===== src/rtl/event_pacer.sv =====
// Queues event requests in the clk_s domain and replays them on event_s as
// registered pulses separated by low gaps, one rising edge per event.
module event_pacer #(
   parameter int unsigned CNT_W    = 4,
   parameter int unsigned HIGH_CYC = 1,
   parameter int unsigned GAP_CYC  = 1
) (
   input  logic             clk_s,
   input  logic             rstn_s,
   input  logic             evt_req,
   input  logic             clr,
   output logic             event_s,
   output logic [CNT_W-1:0] pending,
   output logic             overflow,
   output logic             busy
);

   localparam int unsigned TMR_MAX = (HIGH_CYC > GAP_CYC) ? HIGH_CYC : GAP_CYC;
   localparam int unsigned TMR_W   = (TMR_MAX > 1) ? $clog2(TMR_MAX) : 1;

   localparam logic [TMR_W-1:0] HIGH_LD  = TMR_W'(HIGH_CYC - 1);
   localparam logic [TMR_W-1:0] GAP_LD   = TMR_W'(GAP_CYC - 1);
   localparam logic [CNT_W-1:0] PEND_MAX = '1;

   localparam logic [1:0] ST_IDLE = 2'd0;
   localparam logic [1:0] ST_HIGH = 2'd1;
   localparam logic [1:0] ST_GAP  = 2'd2;

   logic [1:0]       state_q,    state_d;
   logic [TMR_W-1:0] timer_q,    timer_d;
   logic             event_q,    event_d;
   logic [CNT_W-1:0] pending_q,  pending_d;
   logic             overflow_q, overflow_d;
   logic             launch;

   // State, pulse and queue registers
   always_ff @(posedge clk_s or negedge rstn_s) begin
      if (!rstn_s) begin
         state_q    <= ST_IDLE;
         timer_q    <= '0;
         event_q    <= 1'b0;
         pending_q  <= '0;
         overflow_q <= 1'b0;
      end else begin
         state_q    <= state_d;
         timer_q    <= timer_d;
         event_q    <= event_d;
         pending_q  <= pending_d;
         overflow_q <= overflow_d;
      end
   end

   // Pulse timing FSM plus pending counter; a launch pops one queued event
   always_comb begin
      state_d    = state_q;
      timer_d    = timer_q;
      event_d    = event_q;
      pending_d  = pending_q;
      overflow_d = overflow_q;
      launch     = 1'b0;

      case (state_q)
         ST_IDLE: begin
            if (pending_q != '0) launch = 1'b1;
         end
         ST_HIGH: begin
            if (timer_q == '0) begin
               state_d = ST_GAP;
               event_d = 1'b0;
               timer_d = GAP_LD;
            end else begin
               timer_d = timer_q - TMR_W'(1);
            end
         end
         ST_GAP: begin
            if (timer_q == '0) begin
               if (pending_q != '0) launch  = 1'b1;
               else                 state_d = ST_IDLE;
            end else begin
               timer_d = timer_q - TMR_W'(1);
            end
         end
         default: begin
            state_d = ST_IDLE;
            event_d = 1'b0;
            timer_d = '0;
         end
      endcase

      if (launch) begin
         state_d = ST_HIGH;
         event_d = 1'b1;
         timer_d = HIGH_LD;
      end

      // A request coinciding with a launch nets to zero and is never dropped
      if (evt_req && !launch) begin
         if (pending_q == PEND_MAX) overflow_d = 1'b1;
         else                       pending_d  = pending_q + CNT_W'(1);
      end else if (!evt_req && launch) begin
         pending_d = pending_q - CNT_W'(1);
      end

      if (clr) begin
         state_d    = ST_IDLE;
         timer_d    = '0;
         event_d    = 1'b0;
         pending_d  = '0;
         overflow_d = 1'b0;
      end
   end

   assign event_s  = event_q;
   assign pending  = pending_q;
   assign overflow = overflow_q;
   assign busy     = (state_q != ST_IDLE) || (pending_q != '0);

endmodule

===== config.mk =====
export PLATFORM = asap7
export DESIGN_NAME = event_pacer
export DESIGN_NICKNAME = d
export VERILOG_FILES = /design/src/rtl/event_pacer.sv
export SDC_FILE = /design/constraint.sdc
export NUM_CORES = 1
export LEC_CHECK = 0
export BUFFER_PORTS_ARGS = -buffer_cell BUFx2_ASAP7_75t_R
export CAP_MARGIN = 25
export CORE_AREA = 1 1 5.1 5.3
export CORNER = TC
export DETAILED_ROUTE_END_ITERATION = 10
export DIE_AREA = 0 0 6.1 6.3
export PLACE_DENSITY = 0.66
export SYNTH_ARGS = -nofsm -noshare
export SYNTH_HDL_FRONTEND = slang
export SYNTH_SLANG_ARGS = --single-unit

===== constraint.sdc =====
# times in ps, capacitances in fF
create_clock -name clk_s -period 258 [get_ports clk_s]
set_input_delay 25.8 -clock clk_s [delete_from_list [all_inputs] [get_ports clk_s]]
set_output_delay 25.8 -clock clk_s [all_outputs]
set_load 2 [all_outputs]

==> impl_metrics.ini, run 1 <==
[die]
floorplan.initialDensity = 0.404
io-pin-count = 11
std_cell_rows = 15
fp.coreArea_um2 = 16.4
die_width_um = 6.10
die-height_um = 6.30
dieArea_um2 = 38.4

[power_and_ir_drop]
p_comb_frac = 0.639
leak_pwr_uw = 0.00634
power.internal_uw = 127
switching_part_of_the_total_power = 0.390
power.density_cell_area_mw_per_mm2 = 21600
power.net_switching_uw = 81.4
power.share.sequential = 0.245
total_power_uw = 209
worst_voltage_drop_across_the_vdd_grid_mv = 4.48
power_frac_clock = 0.116

[synthesis]
post_synth_num_cell_types = 21
ys_async_rst_share = 1.00
post_synth_inst_count = 45
postSynthRegisterBits = 8
synth_top_cells_by_area = DFFASRHQNx1 (46%), INVx1 (6.6%), AND3x1 (5.3%), AOI211x1 (5.3%), AOI21x1 (3.5%)
ys_seq_area_frac = 0.458
synth.cell_area_um2 = 6.62
post-synth-top-area-cell = DFFASRHQNx1
synth_top_flop_cell = DFFASRHQNx1
synthesis.area_per_instance_um2 = 0.147
yosys.cell_count.top_type = INVx1
synthDominantCellAreaShare = 0.458
yosysWarningCount = 1
synth_top_cells_by_count = INVx1 (10), DFFASRHQNx1 (8), AND3x1 (4)

[clock_tree]
cts_tree = built
ctsRootBufferMaster = BUFx2
clk_path_buf_depth = 2
clk_pin_slew_ps = 16
clkLatencyLatePin_ps = 37
cts-htree-levels = 1
clock_sink_count = 8
cts_buf_count = 3

[drt]
drtAntennaViolNets = 0
detailed_routing_wirelength_on_m2_um = 46
route.detailed.wl_per_inst_um = 1.13
routed-wl-m3_um = 54
route.detailed.drc = 0
m4_length_um = 13
dr.first_iter.drc_count = 3
highest-signal-layer = M5
detail_route.first_pass.iterations = 2
vias_per_cell = 4.81
num_vias = 510
wl_um = 120

[layout]
final_design_area_no_fill_um2 = 9.65
antennaDiodeCount = 0
post_layout_nonfiller_instances = 106
fillerInstances = 99
syn_to_final_growth_pct = 45.8
finalNetCount = 83
layout-drive-gt1-share = 0.474

[setup_path]
cp.buffers_inverters = 1
worst_path_fanout_max = 3
crit_family = flip-flops
crit_path_cell_trace = AND4x2, OA21x2, INVx4, FAx1, XOR2x2, AND3x1, OA21x2
cp_slowest_stage_delay_ps = 66
critical_path.endpoint_type = flop
worstPathRequired_ps = 280
worstPathArrival_ps = 280
worst_path_most_repeated_cell = OA21x2
timing.critical_path.from_type = flop
worst_path_max_delay_cell = DFFASRHQNx1
timing_worst_setup_path_type = flop to flop

[sta]
holdWs_ps = 1.66
finClkSkew_ps = 2.03
timing.final.hold_violations = 0
max_clock_freq_mhz = 3880
slew_viol_final = 0
setup_viol = 0
setup_ws_ps = 0.362
final.period_utilization = 0.999
slew_headroom = 0.864
worst-slew-pin-transition_ps = 43.4
grt_setup_unrepaired = yes
fin_crit_ps = 258

[status]
status = completed

[place]
detailedPlace.worstSlack_ps = 2.63
port_buffers = 10
place.detailed.hpwl_um = 95.5
place_congestion = 0.489
placement.cell_area_um2 = 9.13
place.detailed.instances = 99

[min_path]
timing.hold.worst.class = primary input to flop

[global_routing]
number_of_global_route_vias_before_repair = 454
grt_pass1_wl_um = 194
global_route.overflow_total = 0
grt_util_all_layers = 0.0422
pin_count_of_the_biggest_net_entering_global_routing = 8

[job]
max-cap-violations = 0
power by group through the flow:
stage                     sequential (uW)  clock (uW)  combinational (uW)
after floorplan                      54.4           0                90.3
after global placement               52.0           0                 129
after detailed placement             52.2           0                 130
after CTS                            51.5        24.6                 131
after global routing                 51.9        25.7                 140
final                                51.1        24.2                 133
per-layer routing:
layer  up-vias  GRT usage
M1         203          -
M2         268     0.0984
M3          33     0.0675
M4           6     0.0206
M5           0     0.0250
M6           0          0
M7           -          0
placed cells by master, fill, tap and decap left out, drive strengths merged:
master / netlist / routed
BUF: 0 / 24
INV: 11 / 11
DFFASRHQN: 8 / 8
TIEHI: 1 / 8
AND3: 4 / 4
AND2: 3 / 3
OA21: 2 / 2
AOI21: 2 / 2
NAND2: 2 / 2
AOI211: 2 / 2
AND4: 1 / 1
OR5: 1 / 1
NOR2: 1 / 1
OR4: 1 / 1
OA222: 1 / 1
XNOR2: 1 / 1
XOR2: 1 / 1
OA211: 1 / 1
AO32: 1 / 1
FA: 1 / 1
worst paths after layout:
kind / startpoint / slack (ps) / depth (start not counted) / end
setup reg to reg: pending[2] / 0.4 / 7 / pending[2]
max in group asynchronous: rstn_s / 210 / 4 / event_s
hold reg to reg: overflow / 57 / 1 / overflow
min in group asynchronous: rstn_s / 8 / 3 / state_q[0]
setup / recovery: pending[2] / 0.4 / 7 / pending[2]
hold / removal: clr / 2 / 2 / overflow
final cells by class:
type / instances / area (um2) / share of cell area
Sequential cell: 8 / 3.03 / 0.314
Multi-Input combinational cell: 25 / 3.00 / 0.311
Timing Repair Buffer: 21 / 1.65 / 0.171
Tap cell: 30 / 0.875 / 0.0906
Inverter: 11 / 0.525 / 0.0544
Tie cell: 8 / 0.350 / 0.0363
Clock buffer: 3 / 0.219 / 0.0227
state kept, by name (all words and copies together), names as in the netlist:
register	count
event_s	1
overflow	1
state_q	2
pending	4
logic make-up (layout without fill, tap and decap cells):
| logic type | after synthesis | after routing | synth area share |
|---|---|---|---|
| buffers and inverters | 11 | 35 | 0.0793 |
| other | 1 | 8 | 0.00661 |
| flip-flops | 8 | 8 | 0.458 |
| AO/OA/AOI/OAI | 9 | 9 | 0.181 |
| XOR/XNOR | 2 | 2 | 0.0507 |
| adder cells (fa/ha/maj) | 1 | 1 | 0.0308 |
| AND/OR/NAND/NOR | 13 | 13 | 0.194 |
per-stage QoR:
stage | util | TNS, ps
2_1_floorplan | - | -19.2
3_3_place_gp | 0.556 | 0
3_5_place_dp | 0.556 | 0
4_1_cts | 0.583 | 0
5_1_grt | 0.588 | -6.03
6_report | 0.588 | 0
what timing repair did:
| action | 4_1_cts | 5_1_grt |
|---|---|---|
| hold endpoints to repair | 8 | 0 |
| gates resized for setup | 0 | 0 |
| setup buffers | 0 | 1 |
| endpoints found under the setup margin | 0 | 2 |
| hold buffers | 3 | 0 |
Note: power is estimated with default switching activity, not from simulation.
==> run 2, diff against run 1 <==
Settings changed: ABC_AREA from default to 1, CORE_AREA 1 1 5.1 5.3 to default, CORE_MARGIN from default to 1, CORE_UTILIZATION from default to 49, DIE_AREA 0 0 6.1 6.3 to default, PLACE_DENSITY 0.66 to 0.75.
==> impl_metrics.ini, run 2 <==
[layout]
layout-drive-gt1-share = 0.360
layout.cells.most_common = BUFx2
antennaDiodeCount = 0
syn_to_final_growth_pct = 29.5
number_of_flip_flops_under_the_largest_register_name = 4
final_cell_mix = BUFx2 (16), INVx1 (13), DFFASRHQNx1 (8), TIEHIx1 (8), BUFx3 (6)
finalNetCount = 96
fillerInstances = 99

[sta]
final.period_utilization = 0.965
worst-slew-pin-transition_ps = 53.6
fin_crit_ps = 249
setup_viol = 0
max_clock_freq_mhz = 4010
finClkSkew_ps = 2.38
setup_ws_ps = 8.93
slew_headroom = 0.832
setup_tns_final_ps = 0
holdWs_ps = 4.22
grt_setup_unrepaired = no
timing.final.hold_violations = 0
slew_viol_final = 0

[place]
place_congestion = 0.470
port_buffers = 10
place.detailed.hpwl_um = 117
detailedPlace.worstSlack_ps = 9.69

[synthesis]
synthesis.area_per_instance_um2 = 0.135
ys_async_rst_share = 1.00
yosysWarningCount = 1
yosys.cell_count.top_type = INVx1
post_synth_inst_count = 63
synthDominantCellAreaShare = 0.357
synth_top_cells_by_area = DFFASRHQNx1 (36%), AOI21x1 (6.9%), OAI21x1 (6.9%), INVx1 (6.7%), NAND3x1 (5.7%)
synth.cell_area_um2 = 8.49
post-synth-top-area-cell = DFFASRHQNx1
synth_top_cells_by_count = INVx1 (13), DFFASRHQNx1 (8), AOI21x1 (5), NOR2x1 (5), OAI21x1 (5)
synth_top_flop_cell = DFFASRHQNx1
ys_seq_area_frac = 0.357
postSynthRegisterBits = 8
post_synth_num_cell_types = 23

[job]
max-cap-violations = 0

[power_and_ir_drop]
power.share.sequential = 0.212
power_frac_clock = 0.085
power.net_switching_uw = 134
leak_pwr_uw = 0.00698
power.internal_uw = 143
power.density_cell_area_mw_per_mm2 = 25200
switching_part_of_the_total_power = 0.485
worst_voltage_drop_across_the_vdd_grid_mv = 6.49
p_comb_frac = 0.703

[setup_path]
worstPathRequired_ps = 232
reg2regPathDepth = 7
critical_path.endpoint_type = output pin
cp.buffers_inverters = 2
timing.critical_path.depth = 5
worst_path_fanout_max = 5
crit_family = flip-flops
worstPathArrival_ps = 223
cp_slowest_stage_delay_ps = 68
timing_worst_setup_path_type = flop to output pin
timing.critical_path.from_type = flop
crit_path_cell_trace = BUFx3, AND2x2, NAND2x1, OR3x1, BUFx2
worst_path_max_delay_cell = DFFASRHQNx1

[clock_tree]
clk_pin_slew_ps = 16
cts_buf_count = 3
clk_path_buf_depth = 2
clkLatencyLatePin_ps = 37
clock_sink_count = 8
buffer_count_from_post_cts_setup_fixing = 0
cts-htree-levels = 1
ctsRootBufferMaster = BUFx2
cts_tree = built

[die]
floorplan.initialDensity = 0.511
io-pin-count = 11
fp.coreArea_um2 = 16.6
die-height_um = 6.16
std_cell_rows = 15
die_width_um = 6.16
dieArea_um2 = 38.0

[global_routing]
pin_count_of_the_biggest_net_entering_global_routing = 7
number_of_global_route_vias_before_repair = 595
grt_pass1_wl_um = 234
grt_util_all_layers = 0.0511
global_route.overflow_total = 0

[drt]
num_vias = 606
vias_per_cell = 5.09
route.detailed.drc = 0
wl_um = 135
drtAntennaViolNets = 0
detail_route.first_pass.iterations = 2
dr.first_iter.drc_count = 4
route.detailed.wl_per_inst_um = 1.13

[status]
status = completed

[min_path]
worstHoldPathCells = 2
timing.hold.worst.class = primary input to flop
-- run 2: logic make-up (layout without fill, tap and decap cells) --
group / Yosys count / after routing / synth area share
other: 1 / 8 / 0.00515
adders and majority gates: 1 / 1 / 0.0241
xor gates and xnor gates: 2 / 2 / 0.0378
DFF: 8 / 8 / 0.357
buffers and inverters: 17 / 36 / 0.117
and+or+nand+nor: 20 / 20 / 0.261
AOI/OAI and AO/OA: 14 / 14 / 0.198
-- run 2: final cells by class --
cell class                 instances  area (um2)  share of cell area
sequential                         8        3.03               0.276
inverter                          14       0.627              0.0570
clock buffer                       3       0.219              0.0199
multi-input combinational         37        4.42               0.402
tap                               30       0.875              0.0796
timing repair buffer              19        1.47               0.134
tie                                8       0.350              0.0318
-- run 2: repair_timing --
action | in CTS | in global routing
gates resized for setup | 0 | 0
hold endpoints to repair | 8 | 0
hold buffers | 3 | 0
-- run 2: power groups by stage --
stage	registers, uW	clock network, uW	logic, uW
CTS	58.9	23.5	196
global placement	59.5	0	192
global route	59.7	24.5	204
finish	58.7	23.5	195
floorplan	58.6	0	158
detailed placement	59.6	0	195
-- run 2: path summary, 6_finish.rpt --
| check | startpoint | end | slack, ps |
|---|---|---|---|
| worst max-delay path | pending[0] | busy | 9 |
| worst min-delay path | clr | state_q[0] | 4 |
| worst max register to register | pending[0] | pending[2] | 14 |
| worst min register to register | state_q[1] | state_q[1] | 66 |
| max in group asynchronous | rstn_s | pending[0] | 204 |
| min in group asynchronous | rstn_s | state_q[0] | 12 |
-- run 2: metal layers --
layer  up-vias  wire length, um  GRT usage
M1         237                -          -
M2         340               45     0.0950
M3          22               72      0.112
M4           7                9     0.0154
M5           0                7     0.0267
M6           0                0          0
M7           -                0          0
-- run 2: per-stage QoR --
stage | power, uW | instance area (um2) | cells | util
3_3_place_gp | 252 | 10.6 | 113 | 0.635
5_1_grt | 288 | 11.0 | 119 | 0.661
4_1_cts | 278 | 11.0 | 119 | 0.661
3_5_place_dp | 254 | 10.6 | 113 | 0.635
6_report | 277 | 11.0 | 119 | 0.661
2_1_floorplan | 217 | 8.79 | 70 | -
==> run 3, diff against run 2 <==
Settings changed: REMOVE_ABC_BUFFERS from default to 1, SKIP_CTS_REPAIR_TIMING from default to 1.
==> impl_metrics.ini, run 3 (same netlist as run 2, synthesis figures left out) <==
[status]
status = completed

[die]
fp.coreArea_um2 = 16.6
std_cell_rows = 15
floorplan.initialDensity = 0.511
io-pin-count = 11
dieArea_um2 = 38.0
die-height_um = 6.16
die_width_um = 6.16

[power_and_ir_drop]
p_comb_frac = 0.702
power.internal_uw = 142
power.density_cell_area_mw_per_mm2 = 25200
power.net_switching_uw = 134
leak_pwr_uw = 0.00691
power.share.sequential = 0.211
switching_part_of_the_total_power = 0.485
power_frac_clock = 0.087
worst_voltage_drop_across_the_vdd_grid_mv = 6.21

[min_path]
worstHoldPathCells = 2
timing.hold.worst.class = primary input to flop
worst_hold_path.endpoint = state_q[0]
worst_hold_startpoint = clr

[clock_tree]
cts-htree-levels = 1
clk_pin_slew_ps = 15
clkLatencyLatePin_ps = 37
cts_tree = built
clk_path_buf_depth = 2
clock_sink_count = 8
ctsRootBufferMaster = BUFx2
cts_buf_count = 3

[global_routing]
global_route.overflow_total = 0
pin_count_of_the_biggest_net_entering_global_routing = 9
grt_util_all_layers = 0.0510
number_of_global_route_vias_before_repair = 570
grt_pass1_wl_um = 228

[sta]
worst-slew-pin-transition_ps = 50.6
setup_viol = 0
holdWs_ps = 3.47
finClkSkew_ps = 1.94
setup_tns_final_ps = 0
timing.final.hold_violations = 0
setup_ws_ps = 8.60
fin_crit_ps = 249
final.period_utilization = 0.967
grt_setup_unrepaired = no
max_clock_freq_mhz = 4010
slew_headroom = 0.842
slew_viol_final = 0

[place]
place.detailed.instances = 113
placement.cell_area_um2 = 10.6
place.detailed.hpwl_um = 116
place_congestion = 0.484
detailedPlace.worstSlack_ps = 6.43
port_buffers = 10

[layout]
antennaDiodeCount = 0
post_layout_nonfiller_instances = 118
layout-drive-gt1-share = 0.352
final_cell_mix = BUFx2 (15), INVx1 (13), DFFASRHQNx1 (8), TIEHIx1 (8), BUFx3 (6)
final_design_area_no_fill_um2 = 10.9
finalNetCount = 95
syn_to_final_growth_pct = 28.7
number_of_flip_flops_under_the_largest_register_name = 4
layout.cells.most_common = BUFx2

[setup_path]
cp.buffers_inverters = 2
worstPathArrival_ps = 224
crit_path_cell_trace = BUFx3, AND2x2, NAND2x1, OR3x1, BUFx2
reg2regPathDepth = 7
cp_slowest_stage_delay_ps = 68
regToRegStartpoint = pending[0]
timing.critical_path.from_type = flop
regToRegEndpoint = pending[2]
timing_worst_setup_path_type = flop to output pin
critical_path.endpoint_type = output pin
worst_path_fanout_max = 5
worstPathRequired_ps = 232
reg2reg_setup_slack_ps = 13
crit_family = flip-flops
worst_path_max_delay_cell = DFFASRHQNx1

[job]
max-cap-violations = 0

[drt]
num_vias = 601
detail_route.first_pass.iterations = 2
route.detailed.drc = 0
dr.first_iter.drc_count = 12
vias_per_cell = 5.09
route.detailed.wl_per_inst_um = 1.13
drtAntennaViolNets = 0
wl_um = 133
==> run 3: per-layer routing <==
layer | up-vias | wire (um) | track usage
M1 | 235 | - | -
M2 | 322 | 47 | 0.101
M3 | 32 | 69 | 0.101
M4 | 12 | 9 | 0.0189
M5 | 0 | 7 | 0.0303
M6 | 0 | 0 | 0
M7 | - | 0 | 0
==> run 3: metrics by stage <==
step | total power, uW | utilization
3_3_place_gp | 252 | 0.635
6_report | 275 | 0.657
4_1_cts | 277 | 0.648
3_5_place_dp | 254 | 0.635
2_1_floorplan | 206 | -
5_1_grt | 288 | 0.657
==> run 3: worst max-delay path by stage <==
stage,startpoint,endpoint,slack (ps),depth (start not counted)
finish,pending[0],busy,9,5
global placement,pending[0],pending[2],8,7
detailed placement,pending[0],pending[2],6,7
floorplan,pending[0],pending[2],-40,7
global route,pending[0],busy,1,5
CTS,pending[0],busy,7,5
==> run 3: layout make-up <==
cell class | count | area, um2
Fill cell | 103 | 5.70
Multi-Input combinational cell | 37 | 4.42
Sequential cell | 8 | 3.03
Timing Repair Buffer | 18 | 1.40
Tap cell | 30 | 0.875
Inverter | 14 | 0.627
Tie cell | 8 | 0.350
Clock buffer | 3 | 0.219
==> run 3: power by group through the flow <==
| stage | Combinational [uW] | Clock (uW) | Sequential [uW] |
|---|---|---|---|
| final | 193 | 23.9 | 58.2 |
| after global routing | 204 | 25.7 | 58.8 |
| after CTS | 195 | 24.1 | 58.3 |
| after detailed placement | 195 | 0 | 59.1 |
| after global placement | 193 | 0 | 59.1 |
| after floorplan | 140 | 0 | 66.1 |
==> run 3: worst reg2reg max path, stage delays in order, from the launching register on <==
cell and delay (ps):
DFFASRHQNx1 68, NAND2x2 16, OAI21x1 24, NAND2x2 15
FAx1 25, XNOR2x2 41, XOR2x2 27, OAI22x1 12
